This design was run with a modified .lib file in place of the original IHP SG13G2 PDK's. Gate delays, capacitances and power were changed (see the excerpt below), so these are not the results of the original IHP SG13G2. The PDK's .lef, .gds and wire RC files are unchanged.

[src/rtl/error_abs_seq.sv]
// Element-wise saturating |x| over a captured N x N signed matrix, LANES per cycle,
// with running max, sticky saturation flag and a threshold convergence flag.
module error_abs_seq #(
    parameter int unsigned WIDTH = 26,
    parameter int unsigned FRAC  = 13,
    parameter int unsigned N     = 4,
    parameter int unsigned LANES = 4
) (
    input  logic                     clk_abs,
    input  logic                     rst_abs,
    input  logic                     en_abs,
    input  logic                     start,
    input  logic [WIDTH-1:0]         thresh,
    input  logic [N*N*WIDTH-1:0]     i_mat,
    output logic [N*N*WIDTH-1:0]     o_mat,
    output logic [WIDTH-1:0]         max_abs,
    output logic                     conv,
    output logic                     sat,
    output logic                     busy,
    output logic                     done
);

    localparam int unsigned E  = N * N;
    localparam int unsigned NG = E / LANES;
    localparam int unsigned GW = (NG > 1) ? $clog2(NG) : 1;

    localparam logic [WIDTH-1:0] MIN_VAL = {1'b1, {(WIDTH-1){1'b0}}};
    localparam logic [WIDTH-1:0] MAX_POS = {1'b0, {(WIDTH-1){1'b1}}};

    if ((E % LANES) != 0) begin : g_bad_lanes
        $fatal(1, "error_abs_seq: N*N must be divisible by LANES");
    end
    if (FRAC >= WIDTH) begin : g_bad_frac
        $fatal(1, "error_abs_seq: FRAC must be smaller than WIDTH");
    end

    typedef enum logic [1:0] {
        S_IDLE = 2'd0,
        S_RUN  = 2'd1,
        S_DONE = 2'd2
    } state_t;

    state_t state_q, state_nxt;

    logic                                capture;
    logic                                step;
    logic                                last;
    logic [GW-1:0]                       g_q;
    logic [NG-1:0][LANES-1:0][WIDTH-1:0] mat_q;
    logic [WIDTH-1:0]                    thresh_q;
    logic [WIDTH-1:0]                    max_q;
    logic                                conv_q;
    logic                                sat_q;
    logic                                busy_q;
    logic                                done_q;

    logic [WIDTH-1:0] lane_in  [LANES];
    logic [WIDTH-1:0] lane_abs [LANES];
    logic [WIDTH-1:0] max_chain[LANES+1];
    logic [LANES-1:0] lane_min;
    logic [WIDTH-1:0] max_nxt;
    logic             sat_any;

    // State register
    always_ff @(posedge clk_abs or posedge rst_abs) begin
        if (rst_abs) begin
            state_q <= S_IDLE;
        end else begin
            state_q <= state_nxt;
        end
    end

    // Next-state and per-cycle control strobes
    always_comb begin
        state_nxt = state_q;
        capture   = 1'b0;
        step      = 1'b0;
        last      = 1'b0;
        case (state_q)
            S_IDLE: begin
                if (start) begin
                    capture   = 1'b1;
                    state_nxt = S_RUN;
                end
            end
            S_RUN: begin
                if (en_abs) begin
                    step = 1'b1;
                    if (g_q == GW'(NG - 1)) begin
                        last      = 1'b1;
                        state_nxt = S_DONE;
                    end
                end
            end
            S_DONE:  state_nxt = S_IDLE;
            default: state_nxt = S_IDLE;
        endcase
    end

    // Per-lane saturating absolute value of the current group
    for (genvar l = 0; l < LANES; l++) begin : g_lane
        assign lane_in[l]  = mat_q[g_q][l];
        assign lane_min[l] = (lane_in[l] == MIN_VAL);
        assign lane_abs[l] = lane_min[l]      ? MAX_POS :
                             lane_in[l][WIDTH-1] ? WIDTH'(WIDTH'(0) - lane_in[l]) :
                             lane_in[l];
        assign max_chain[l+1] = (lane_abs[l] > max_chain[l]) ? lane_abs[l] : max_chain[l];
    end

    assign max_chain[0] = max_q;
    assign max_nxt      = max_chain[LANES];
    assign sat_any      = |lane_min;

    // Capture, running max, sticky saturation and convergence
    always_ff @(posedge clk_abs or posedge rst_abs) begin
        if (rst_abs) begin
            g_q      <= '0;
            mat_q    <= '0;
            thresh_q <= '0;
            max_q    <= '0;
            conv_q   <= 1'b0;
            sat_q    <= 1'b0;
            busy_q   <= 1'b0;
            done_q   <= 1'b0;
        end else begin
            busy_q <= (state_nxt == S_RUN);
            done_q <= (state_nxt == S_DONE);
            if (capture) begin
                mat_q    <= i_mat;
                thresh_q <= thresh;
                max_q    <= '0;
                sat_q    <= 1'b0;
                conv_q   <= 1'b0;
                g_q      <= '0;
            end else if (step) begin
                max_q <= max_nxt;
                sat_q <= sat_q | sat_any;
                g_q   <= last ? '0 : GW'(g_q + GW'(1));
                if (last) begin
                    conv_q <= (max_nxt <= thresh_q);
                end
            end
        end
    end

    // Result slots: each is written only on the edge that processes its group
    for (genvar g = 0; g < NG; g++) begin : g_grp
        for (genvar l = 0; l < LANES; l++) begin : g_slot
            logic [WIDTH-1:0] o_q;
            always_ff @(posedge clk_abs or posedge rst_abs) begin
                if (rst_abs) begin
                    o_q <= '0;
                end else if (step && (g_q == GW'(g))) begin
                    o_q <= lane_abs[l];
                end
            end
            assign o_mat[(g*LANES + l)*WIDTH +: WIDTH] = o_q;
        end
    end

    assign max_abs = max_q;
    assign conv    = conv_q;
    assign sat     = sat_q;
    assign busy    = busy_q;
    assign done    = done_q;

endmodule

[config.mk]
export PLATFORM = ihp-sg13g2
export DESIGN_NAME = error_abs_seq
export DESIGN_NICKNAME = d
export VERILOG_FILES = /design/src/rtl/error_abs_seq.sv
export SDC_FILE = /design/constraint.sdc
export NUM_CORES = 2
export LEC_CHECK = 0
export BUFFER_PORTS_ARGS = -buffer_cell sg13g2_buf_2
export CAP_MARGIN = 20
export CORE_MARGIN = 35
export CORE_UTILIZATION = 50
export CTS_BUF_LIST = sg13g2_buf_8
export CTS_CLUSTER_DIAMETER = 120
export CTS_CLUSTER_SIZE = 5
export DETAILED_ROUTE_END_ITERATION = 16
export HOLD_SLACK_MARGIN = 0.15
export LIB_FILES = /design/modified/sg13g2_stdcell_typ_1p20V_25C.lib
export PLACE_DENSITY = 0.82
export SLEW_MARGIN = 20
export SYNTH_ARGS = -nofsm -noshare
export SYNTH_HDL_FRONTEND = slang
export SYNTH_SLANG_ARGS = --single-unit
[constraint.sdc]
create_clock -name clk_abs -period 31.7 [get_ports clk_abs]
set_input_delay 3.17 -clock clk_abs [delete_from_list [all_inputs] [get_ports clk_abs]]
set_output_delay 3.17 -clock clk_abs [all_outputs]
set_load 0.02 [all_outputs]
[ihp-sg13g2_excerpts/config.mk]
# From ihp-sg13g2/config.mk (excerpt)
# The design's config.mk overrides what is set with ?=.
export DONT_USE_CELLS += \
sg13g2_lgcp_1 \
sg13g2_sighold \
sg13g2_slgcp_1 \
sg13g2_dfrbp_2
export MIN_ROUTING_LAYER    ?= Metal2
export MAX_ROUTING_LAYER    ?= Metal5
[ihp-sg13g2_excerpts/tech.lef]
# From ihp-sg13g2/lef/sg13g2_tech.lef (excerpt)
LAYER Metal2
  TYPE ROUTING ;
  DIRECTION VERTICAL ;
  PITCH 0.48 ;
  WIDTH 0.20 ;
END Metal2
LAYER Metal3
  TYPE ROUTING ;
  DIRECTION HORIZONTAL ;
  PITCH 0.42 ;
  WIDTH 0.20 ;
END Metal3
LAYER Metal4
  TYPE ROUTING ;
  DIRECTION VERTICAL ;
  PITCH 0.48 ;
  WIDTH 0.20 ;
END Metal4
LAYER Metal5
  TYPE ROUTING ;
  DIRECTION HORIZONTAL ;
  PITCH 0.42 ;
  WIDTH 0.20 ;
END Metal5
# From ihp-sg13g2/lef/sg13g2_stdcell.lef (excerpt)
SITE CoreSite
  CLASS CORE ;
  SIZE 0.48 BY 3.78 ;
END CoreSite
[ihp-sg13g2_excerpts/setRC.tcl]
# From ihp-sg13g2/setRC.tcl (excerpt)
# Resistance in kohm and capacitance in pF, per um of wire. Final timing uses extracted values instead.
set_layer_rc -layer Metal2 -resistance 2.53519E-03 -capacitance 1.69121E-04
set_layer_rc -layer Metal3 -resistance 1.54329E-03 -capacitance 1.82832E-04
set_layer_rc -layer Metal4 -resistance 6.31424E-04 -capacitance 1.66454E-04
set_layer_rc -layer Metal5 -resistance 6.84051E-04 -capacitance 8.57431E-05
set_wire_rc -signal -resistance 2.07259E-03 -capacitance 1.73072E-04
set_wire_rc -clock -resistance 2.48603E-03 -capacitance 1.44812E-04
[ihp-sg13g2_excerpts/modified/cells.lib]
/* Modified .lib (not the original IHP SG13G2 values) */
/* Excerpt of the modified library that the flow read. Cells: for some kinds of gate, the type with
   the most total area after synthesis. Some cells of the worst setup path after synthesis are
   included. Delay tables are given for some arcs of that path, cut to the rows and columns near its
   slews and loads. Where several tables fit an arc's edges, the slowest sets its delay; tables that
   set no delay on this path are left out. The other tables are samples, cut to their first index
   points. Other cells, attributes and tables are omitted. */
/* /design/modified/sg13g2_stdcell_typ_1p20V_25C.lib (modified) */
library (sg13g2_stdcell_typ_1p20V_25C) {
  delay_model : table_lookup;
  capacitive_load_unit (1,pf);
  leakage_power_unit : "1pW";
  time_unit : "1ns";
  voltage_unit : "1V";
  nom_voltage : 1.2;
  power_lut_template (POWER_7x7ds1) {
    variable_1 : input_transition_time;
    variable_2 : total_output_net_capacitance;
  }
  lu_table_template (TIMING_DELAY_7x7ds1) {
    variable_1 : input_net_transition;
    variable_2 : total_output_net_capacitance;
  }
  power_lut_template (passive_POWER_7x1ds1) {
    variable_1 : input_transition_time;
  }
  cell (sg13g2_a21oi_1) {
    area : 9.072;
    cell_leakage_power : 107.608;
    pin (Y) {
      direction : "output";
      function : "!((A1*A2)+B1)";
    }
    pin (A1) {
      direction : "input";
      capacitance : 0.00388796;
    }
    pin (A2) {
      direction : "input";
      capacitance : 0.00393384;
    }
    pin (B1) {
      direction : "input";
      capacitance : 0.00371299;
    }
  }
  cell (sg13g2_a21oi_2) {
    area : 14.5152;
    pin (Y) {
      direction : "output";
      function : "!((A1*A2)+B1)";
      timing () {
        related_pin : "A1";
        timing_sense : negative_unate;
        timing_type : combinational;
        cell_rise (TIMING_DELAY_7x7ds1) {
          index_1 ("0.0186, 0.0966, 0.174");
          index_2 ("0.001, 0.0468");
          values ( \
            "0.0508001, 0.212439", \
            "0.0800845, 0.250963", \
            "0.0954851, 0.283245" \
          );
        }
      }
    }
    pin (A1) {
      direction : "input";
      capacitance : 0.00749882;
    }
    pin (A2) {
      direction : "input";
      capacitance : 0.00784356;
    }
    pin (B1) {
      direction : "input";
      capacitance : 0.00727574;
    }
  }
  cell (sg13g2_and2_1) {
    area : 9.072;
    cell_leakage_power : 145.867;
    pin (X) {
      direction : "output";
      function : "(A*B)";
      timing () {
        related_pin : "A";
        timing_sense : positive_unate;
        timing_type : combinational;
        cell_rise (TIMING_DELAY_7x7ds1) {
          index_1 ("0.0186, 0.0966");
          index_2 ("0.001, 0.0234, 0.039");
          values ( \
            "0.0954684, 0.194518, 0.25745", \
            "0.141822, 0.242273, 0.305096" \
          );
        }
      }
    }
    pin (A) {
      direction : "input";
      capacitance : 0.00266969;
    }
    pin (B) {
      direction : "input";
      capacitance : 0.00266293;
    }
  }
  cell (sg13g2_buf_1) {
    area : 7.2576;
    cell_leakage_power : 87.1504;
    pin (X) {
      direction : "output";
      function : "A";
    }
    pin (A) {
      direction : "input";
      capacitance : 0.00328192;
    }
  }
  cell (sg13g2_buf_4) {
    area : 14.5152;
    pin (X) {
      direction : "output";
      function : "A";
      timing () {
        related_pin : "A";
        timing_sense : positive_unate;
        timing_type : combinational;
        cell_fall (TIMING_DELAY_7x7ds1) {
          index_1 ("0.0186, 0.0966, 0.174, 0.3294");
          index_2 ("0.001, 0.0936, 0.156");
          values ( \
            "0.0949158, 0.192502, 0.24633", \
            "0.151765, 0.250884, 0.30495", \
            "0.189278, 0.291568, 0.345586", \
            "0.242659, 0.352312, 0.406516" \
          );
        }
      }
    }
    pin (A) {
      direction : "input";
      capacitance : 0.00536812;
    }
  }
  cell (sg13g2_dfrbpq_1) {
    area : 48.9888;
    cell_leakage_power : 331.835;
    pin (Q) {
      direction : "output";
      function : "IQ";
      timing () {
        related_pin : "CLK";
        timing_sense : non_unate;
        timing_type : rising_edge;
        cell_rise (TIMING_DELAY_7x7ds1) {
          index_1 ("0.0186, 0.0966, 0.174");
          index_2 ("0.001, 0.0234, 0.039");
          values ( \
            "0.211021, 0.299101, 0.357577", \
            "0.261742, 0.350598, 0.409231", \
            "0.296395, 0.385088, 0.443706" \
          );
        }
      }
    }
    pin (CLK) {
      direction : "input";
      capacitance : 0.00282507;
      internal_power () {
        rise_power (passive_POWER_7x1ds1) {
          index_1 ("0.0186, 0.0966");
          values ( \
            "0.00839557, 0.00810198" \
          );
        }
      }
    }
    pin (D) {
      direction : "input";
      capacitance : 0.00144801;
    }
    pin (RESET_B) {
      direction : "input";
      capacitance : 0.00518839;
    }
    ff (IQ,IQN) {
      clear : "RESET_B'";
      clocked_on : "CLK";
      next_state : "D";
    }
  }
  cell (sg13g2_inv_1) {
    area : 5.4432;
    cell_leakage_power : 63.0032;
    pin (Y) {
      direction : "output";
      function : "!(A)";
      timing () {
        related_pin : "A";
        timing_sense : negative_unate;
        timing_type : combinational;
        cell_rise (TIMING_DELAY_7x7ds1) {
          index_1 ("0.0186, 0.0966");
          index_2 ("0.001, 0.0234, 0.039");
          values ( \
            "0.0213873, 0.0882928, 0.133262", \
            "0.0414267, 0.132474, 0.179236" \
          );
        }
      }
    }
    pin (A) {
      direction : "input";
      capacitance : 0.00332624;
    }
  }
  cell (sg13g2_mux2_1) {
    area : 18.144;
    cell_leakage_power : 251.266;
    pin (X) {
      direction : "output";
      function : "(!S*A0)+(S*A1)";
      internal_power () {
        related_pin : "S";
        rise_power (POWER_7x7ds1) {
          index_1 ("0.0186, 0.0966, 0.174");
          index_2 ("0.001, 0.0234, 0.039");
          values ( \
            "0.0058999, 0.00614729, 0.00616517", \
            "0.00584053, 0.00607537, 0.00611333", \
            "0.00582025, 0.00600907, 0.00604911" \
          );
        }
      }
    }
    pin (A0) {
      direction : "input";
      capacitance : 0.00394838;
    }
    pin (A1) {
      direction : "input";
      capacitance : 0.00409615;
    }
    pin (S) {
      direction : "input";
      capacitance : 0.00717144;
    }
  }
  cell (sg13g2_mux4_1) {
    area : 38.1024;
    pin (X) {
      direction : "output";
      function : "(A0*(!S0*!S1))+(A1*(S0*!S1))+(A2*(!S0*S1))+(A3*(S0*S1))";
      timing () {
        related_pin : "S0";
        timing_sense : negative_unate;
        timing_type : combinational;
        when : "(A2 * !A3 * S1)";
        cell_fall (TIMING_DELAY_7x7ds1) {
          index_1 ("0.0186, 0.0966");
          index_2 ("0.001, 0.0234");
          values ( \
            "0.327323, 0.463309", \
            "0.393839, 0.529588" \
          );
        }
      }
    }
    pin (A0) {
      direction : "input";
      capacitance : 0.00395101;
    }
    pin (A1) {
      direction : "input";
      capacitance : 0.00391883;
    }
    pin (A2) {
      direction : "input";
      capacitance : 0.00394909;
    }
    pin (A3) {
      direction : "input";
      capacitance : 0.00403679;
    }
    pin (S0) {
      direction : "input";
      capacitance : 0.0117133;
    }
    pin (S1) {
      direction : "input";
      capacitance : 0.00712563;
    }
  }
  cell (sg13g2_nand2_1) {
    area : 7.2576;
    cell_leakage_power : 77.9958;
    pin (Y) {
      direction : "output";
      function : "!(A*B)";
    }
    pin (A) {
      direction : "input";
      capacitance : 0.0034054;
    }
    pin (B) {
      direction : "input";
      capacitance : 0.00351418;
    }
  }
  cell (sg13g2_nand4_1) {
    area : 10.8864;
    pin (Y) {
      direction : "output";
      function : "!(A*B*C*D)";
      timing () {
        related_pin : "D";
        timing_sense : negative_unate;
        timing_type : combinational;
        cell_fall (TIMING_DELAY_7x7ds1) {
          index_1 ("0.174, 0.3294, 0.6408");
          index_2 ("0.001, 0.0234, 0.039");
          values ( \
            "0.25553, 0.633141, 0.882506", \
            "0.30803, 0.71511, 0.970745", \
            "0.379021, 0.853202, 1.12635" \
          );
        }
      }
    }
    pin (A) {
      direction : "input";
      capacitance : 0.00338782;
    }
    pin (B) {
      direction : "input";
      capacitance : 0.0035522;
    }
    pin (C) {
      direction : "input";
      capacitance : 0.0035743;
    }
    pin (D) {
      direction : "input";
      capacitance : 0.00353922;
    }
  }
  cell (sg13g2_nor2_1) {
    area : 7.2576;
    cell_leakage_power : 47.2664;
    pin (Y) {
      direction : "output";
      function : "!(A+B)";
    }
    pin (A) {
      direction : "input";
      capacitance : 0.00285824;
    }
    pin (B) {
      direction : "input";
      capacitance : 0.00274392;
    }
  }
  cell (sg13g2_nor4_2) {
    area : 21.7728;
    pin (Y) {
      direction : "output";
      function : "!(A+B+C+D)";
      timing () {
        related_pin : "A";
        timing_sense : negative_unate;
        timing_type : combinational;
        cell_rise (TIMING_DELAY_7x7ds1) {
          index_1 ("0.0186, 0.0966");
          index_2 ("0.001, 0.0468");
          values ( \
            "0.130109, 0.451753", \
            "0.159892, 0.48218" \
          );
        }
      }
    }
    pin (A) {
      direction : "input";
      capacitance : 0.00541335;
    }
    pin (B) {
      direction : "input";
      capacitance : 0.00537413;
    }
    pin (C) {
      direction : "input";
      capacitance : 0.00533174;
    }
    pin (D) {
      direction : "input";
      capacitance : 0.00520193;
    }
  }
  cell (sg13g2_o21ai_1) {
    area : 9.072;
    cell_leakage_power : 126.64;
    pin (Y) {
      direction : "output";
      function : "!((A1+A2)*B1)";
      timing () {
        related_pin : "B1";
        timing_sense : negative_unate;
        timing_type : combinational;
        when : "(!A1 * A2)";
        cell_rise (TIMING_DELAY_7x7ds1) {
          index_1 ("0.0186, 0.0966");
          index_2 ("0.001, 0.0234");
          values ( \
            "0.0398412, 0.157872", \
            "0.0759878, 0.223829" \
          );
        }
      }
      internal_power () {
        related_pin : "B1";
        rise_power (POWER_7x7ds1) {
          index_1 ("0.0186, 0.0966, 0.174");
          index_2 ("0.001, 0.0234, 0.039");
          values ( \
            "0.00107021, 0.00139475, 0.00138993", \
            "0.000973288, 0.00124559, 0.00127022", \
            "0.00106699, 0.00115418, 0.00124035" \
          );
        }
      }
    }
    pin (A1) {
      direction : "input";
      capacitance : 0.00374242;
    }
    pin (A2) {
      direction : "input";
      capacitance : 0.00370807;
    }
    pin (B1) {
      direction : "input";
      capacitance : 0.00356269;
    }
  }
  cell (sg13g2_or2_1) {
    area : 9.072;
    cell_leakage_power : 96.5118;
    pin (X) {
      direction : "output";
      function : "(A+B)";
    }
    pin (A) {
      direction : "input";
      capacitance : 0.00251812;
    }
    pin (B) {
      direction : "input";
      capacitance : 0.00234306;
    }
  }
  cell (sg13g2_or4_1) {
    area : 14.5152;
    pin (X) {
      direction : "output";
      function : "(A+B+C+D)";
      timing () {
        related_pin : "A";
        timing_sense : positive_unate;
        timing_type : combinational;
        cell_fall (TIMING_DELAY_7x7ds1) {
          index_1 ("0.0186, 0.0966, 0.174, 0.3294");
          index_2 ("0.001, 0.0234, 0.039");
          values ( \
            "0.273898, 0.401739, 0.462102", \
            "0.31239, 0.4402, 0.50162", \
            "0.340157, 0.468887, 0.529789", \
            "0.381577, 0.513472, 0.575436" \
          );
        }
      }
    }
    pin (A) {
      direction : "input";
      capacitance : 0.00263961;
    }
    pin (B) {
      direction : "input";
      capacitance : 0.00254709;
    }
    pin (C) {
      direction : "input";
      capacitance : 0.00251368;
    }
    pin (D) {
      direction : "input";
      capacitance : 0.00242994;
    }
  }
  cell (sg13g2_tielo) {
    area : 7.2576;
    cell_leakage_power : 38.1797;
    pin (L_LO) {
      direction : "output";
      function : "0";
    }
  }
  cell (sg13g2_xnor2_1) {
    area : 14.5152;
    cell_leakage_power : 229.825;
    pin (Y) {
      direction : "output";
      function : "!(A^B)";
      timing () {
        related_pin : "B";
        timing_sense : positive_unate;
        timing_type : combinational;
        when : "A";
        cell_fall (TIMING_DELAY_7x7ds1) {
          index_1 ("0.0186, 0.0966, 0.174");
          index_2 ("0.001, 0.0234, 0.039");
          values ( \
            "0.128053, 0.290478, 0.403725", \
            "0.185045, 0.351765, 0.465404", \
            "0.222051, 0.390831, 0.504431" \
          );
        }
      }
    }
    pin (A) {
      direction : "input";
      capacitance : 0.00640884;
    }
    pin (B) {
      direction : "input";
      capacitance : 0.00580067;
    }
  }
}
Results with the modified .lib:
# Use of the excerpt's cells after synthesis

Instances and area:

| cell                          | number | area of all instances (sq um) |
|---|---|---|
| dfrbpq_1                      | 874    | 42816.2 |
| mux2_1                        | 510    | 9253.4 |
| o21ai_1                       | 608    | 5515.8 |
| nand2_1                       | 597    | 4332.8 |
| mux4_1                        | 104    | 3962.6 |
| buf_1                         | 301    | 2184.5 |
| nor2_1                        | 244    | 1770.9 |
| a21oi_1                       | 136    | 1233.8 |
| buf_4                         | 70     | 1016.1 |
| xnor2_1                       | 69     | 1001.5 |
| and2_1                        | 71     | 644.1 |
| inv_1                         | 105    | 571.5 |
| nand4_1                       | 47     | 511.7 |
| or2_1                         | 50     | 453.6 |
| nor4_2                        | 16     | 348.4 |
| or4_1                         | 20     | 290.3 |
| a21oi_2                       | 5      | 72.6 |
| tielo                         | 1      | 7.3 |
| types not in the excerpt (24) | 739    | 8896.1 |
| total                         | 4567   | 84883.2 |

# Cell delays on the worst setup path before layout

Ideal clock, no wire load.

Kind: reg2reg
Launch clock arrival: 0.0000 ns

Arcs:

| cell           | timing arc | transitions  | input slew (ns) | output load (pF) | arc delay (ns) | arrival at the output (ns) |
|---|---|---|---|---|---|---|
| dfrbpq_1       | CLK to Q   | rise to rise | 0.0000          | 0.0126           | 0.2446         | 0.2446 |
| buf_8          | A to X     | rise to rise | 0.0834          | 0.0642           | 0.1708         | 0.4153 |
| buf_16         | A to X     | rise to rise | 0.0718          | 0.1508           | 0.1697         | 0.5850 |
| mux4_1         | S0 to X    | rise to fall | 0.0800          | 0.0051           | 0.4048         | 0.9898 |
| buf_4          | A to X     | fall to fall | 0.0758          | 0.0321           | 0.1697         | 1.1596 |
| or4_1          | A to X     | fall to fall | 0.0616          | 0.0051           | 0.3188         | 1.4783 |
| buf_4          | A to X     | fall to fall | 0.0719          | 0.0335           | 0.1684         | 1.6467 |
| nor4_2         | C to Y     | fall to rise | 0.0630          | 0.0126           | 0.2049         | 1.8516 |
| buf_8          | A to X     | rise to rise | 0.1979          | 0.0370           | 0.2106         | 2.0623 |
| nand3_1        | C to Y     | rise to fall | 0.0602          | 0.0051           | 0.1948         | 2.2571 |
| buf_4          | A to X     | fall to fall | 0.1428          | 0.0174           | 0.1921         | 2.4492 |
| a21oi_2        | A1 to Y    | fall to rise | 0.0501          | 0.0126           | 0.1046         | 2.5538 |
| (+26 left out) | -          | -            | -               | -                | -              | - |
| mux2_1         | S to X     | rise to fall | 0.0836          | 0.0076           | 0.3124         | 8.4122 |
| a221oi_1       | A2 to Y    | fall to rise | 0.0827          | 0.0064           | 0.2280         | 8.6402 |
| nand4_1        | D to Y     | rise to fall | 0.1791          | 0.0074           | 0.3650         | 9.0052 |
| a221oi_1       | A2 to Y    | fall to rise | 0.2949          | 0.0056           | 0.2821         | 9.2872 |
| buf_4          | A to X     | rise to rise | 0.1832          | 0.0450           | 0.2774         | 9.5646 |
| mux2_2         | S to X     | rise to fall | 0.1010          | 0.0128           | 0.3609         | 9.9255 |
| xnor2_1        | B to Y     | fall to fall | 0.0915          | 0.0053           | 0.2130         | 10.1385 |
| or4_1          | A to X     | fall to fall | 0.1013          | 0.0062           | 0.3440         | 10.4825 |
| or4_1          | A to X     | fall to fall | 0.0772          | 0.0093           | 0.3504         | 10.8329 |
| nor4_2         | A to Y     | fall to rise | 0.0920          | 0.0040           | 0.1791         | 11.0120 |
| a221oi_1       | B2 to Y    | rise to fall | 0.1282          | 0.0035           | 0.1192         | 11.1311 |
| o21ai_1        | B1 to Y    | fall to rise | 0.0906          | 0.0014           | 0.0760         | 11.2072 |

Arrival: 11.2072 ns
Required time: 31.5007 ns
Setup slack: 20.2935 ns

Results with the modified .lib:
==> run_results.csv <==
group,metric,value,unit
cts,cts_hold_buffers,0,
floorplanning,start_util,50.5,%
floorplanning,num_rows,108,
drt,drtPass1Iterations,6,
place,dp_slack,13.40,ns
place,port_buffers,875,
synth,synth-compound-area-share,10.9,%
floorplanning,ios,892,
cells_and_area,nFillCells,8329,
sta,finalCritPeriodShare,60.0,%
cts,cts_tree,"done",
sta,setup_viol,0,
setup_path,crit_path_frequent_cell,"buf_1",
cts,postCtsSetupRepairBufs,0,
global_routing,grt_antenna_before_repair,1,
sta,rsz0062_at_grt,"false",
setup_path,slowest_stage,"nand4_1",
place,dp_hpwl,214,mm
cells_and_area,final_nets,6188,
drt,wl_metal2,117,mm
drt,drc_errors,0,
synth,netlist_area,0.0849,sq mm
drt,wl_per_cell,45.1,um
sta,drv_fanout,2,
synth,yosys_warnings,1,
synth,synth.area.mux_share,15.9,%
synth,yosys.area_share.xor_xnor,1.54,%
job,drv.max_cap_violation_count,0,
floorplanning,die_w,482,um
cells_and_area,stdcell_count,5760,
sta,worst_pin_slew,1.57,ns
setup_path,rrSetupSlack,12.69,ns
setup_path,crit_cells,42,
global_routing,grt.overflow.total,0,
floorplanning,core,0.168,sq mm
sta,fin_ws,12.69,ns
floorplanning,die_area,0.232,sq mm
cts,cts.root.buffer_cell,"buf_8",
hold_path,hold_path_depth,1,
sta,period_needed,19.01,ns
drt,metal4_length,21.2,mm
sta,finalSetupTns,0,ns
setup_path,start_kind,"register",
global_routing,grt_max_degree,17,
sta,relSlewSlack,37.5,%
place,gp_congestion,0.638,
cts,htreeDepth,5,
global_routing,grt_pass1_wl,354,mm
floorplanning,die_y,482,um
synth,synth.area.top_cells,"dfrbpq_1 50%, mux2_1 11%, o21ai_1 6.5%, nand2_1 5.1%, mux4_1 4.7%",
setup_path,end_kind,"register",
cts,post_cts_resized,0,
setup_path,cp.required,32.36,ns
synth,synth-seq-cells,874,
setup_path,crit_family,"simple AND/OR/NAND/NOR gates",
drt,drt_wl_total,260,mm
sta,skew,0.0316,ns
outcome,outcome,"finished with violations",
cells_and_area,drive_gt1_share,20.2,%
synth,ys.flop_type,"dfrbpq_1",
drt,route.metal3.wl,119,mm
floorplanning,nWellTaps,0,
cts,clock_sinks,874,
cells_and_area,area_delta_synth_final,14.8,%
sta,finalHoldViolCount,0,
setup_path,path_buf_inv,9,
setup_path,cp.arrival,19.68,ns
outcome,failed_checks,"max-fanout violations",
synth,synth-simple-area-share,14.5,%
hold_path,hold_class,"reg -> reg",
synth,synth.avg_cell_area,18.6,sq um
setup_path,path_class,"reg -> reg",
cts,clk_latency,0.88,ns
synth,ys_types,42,
cells_and_area,final_util,58.0,%
cts,clk_pin_slew,0.05,ns
drt,drtIter0Drc,3344,
place,placed_cells,5515,
synth,synth_top_area_cell,"dfrbpq_1",
setup_path,crit_path_max_fanout,8,
synth,synthTopCellsByCount,"874 x dfrbpq_1, 608 x o21ai_1, 597 x nand2_1",
cts,numCtsBuffers,225,
global_routing,grt_pass1_vias,40200,
cts,cts_buffer_depth,4,
drt,vias,41500,
synth,synth_top_area_share,50.4,%
drt,detail-route-antenna-nets,0,
sta,fmaxAchievable,0.0526,GHz
synth,syn_inst,4567,
drt,viasPerCell,7.21,
setup_path,r2r_cells,42,
setup_path,max_stage_delay,1.07,ns
synth,synth_comb_area_leader,"multiplexers",
sta,final_max_slew_viol_count,0,
global_routing,grt.total_usage,13.8,%
synth,yosysMostFrequentCell,"dfrbpq_1",
synth,synth_seq_area_share,50.4,%
flip-flops by register name, indices dropped and copies added (netlist names):
signal	flops
state_q	1
g_grp.g_slot.o_q	400
g_q	2
thresh_q	26
conv	1
sat	1
max_abs	26
done	1
mat_q	416
cell families (layout without fill, tap and decap cells):
| group | Yosys count | in the layout |
|---|---|---|
| xor gates and xnor gates | 90 | 90 |
| DFF | 874 | 874 |
| other | 1 | 17 |
| buffers and inverters | 601 | 1778 |
| AOI/OAI and AO/OA | 939 | 939 |
| and+or+nand+nor | 1436 | 1436 |
| muxes | 626 | 626 |
through the flow:
stage                     area (sq um)  hold WS, ns
after floorplan                  85000        0.408
after global placement           91800        0.418
after detailed placement         91800        0.417
after CTS                        97500        0.445
after global routing             97500        0.463
final                            97500        0.447
area by class of cell:
type                            count  area, sq um  area share (%)
Multi-Input combinational cell   3091        36300            37.3
Clock buffer                      241         5680            5.83
Clock inverter                      3         20.0          0.0205
Tie cell                           16          116           0.119
Inverter                          107          586           0.601
Antenna cell                        1         5.44         0.00558
Sequential cell                   874        42800            43.9
Timing Repair Buffer             1427        11900            12.3
layer usage:
metal   track usage, %  vias to the layer above  part of all wire (%)
Metal1               -                    19100                     -
Metal5           0.283                        -                  0.94
Metal2            31.1                    19800                    45
Metal3            23.1                     2429                    46
Metal4            1.64                      183                   8.2
layout by cell type, fill, tap and decap left out, drive strengths merged:
cell type / count
nand2b: 72
nor2b: 48
nand2: 605
or2: 50
mux2: 522
nor2: 245
tielo: 16
xor2: 21
nor4: 47
xnor2: 69
and4: 19
nand3: 85
or3: 15
nand4: 47
mux4: 104
a22oi: 46
nand3b: 15
o21ai: 608
and3: 24
a21o: 74
buf: 1668
inv: 110
dfrbpq: 874
a221oi: 70
antennanp: 1
a21oi: 141
or4: 20
nor3: 72
and2: 72
path summary, 6_finish.rpt:
kind                               startpoint                                      to
max                        g_q[0]$_DFFE_PP0P_                        conv$_DFFE_PP0P_
min                           sat$_DFFE_PP0P_                         sat$_DFFE_PP0P_
max reg2reg                g_q[0]$_DFFE_PP0P_                        conv$_DFFE_PP0P_
min reg2reg                   sat$_DFFE_PP0P_                         sat$_DFFE_PP0P_
max in group asynchronous             rst_abs  g_grp[2].g_slot[3].o_q[13]$_DFFE_PP0P_
min in group asynchronous             rst_abs                  mat_q[227]$_DFFE_PP0P_
Power is left out: the tool's default activity adds up to more than one toggle a clock period on the data nets, which glitch-free logic cannot reach.
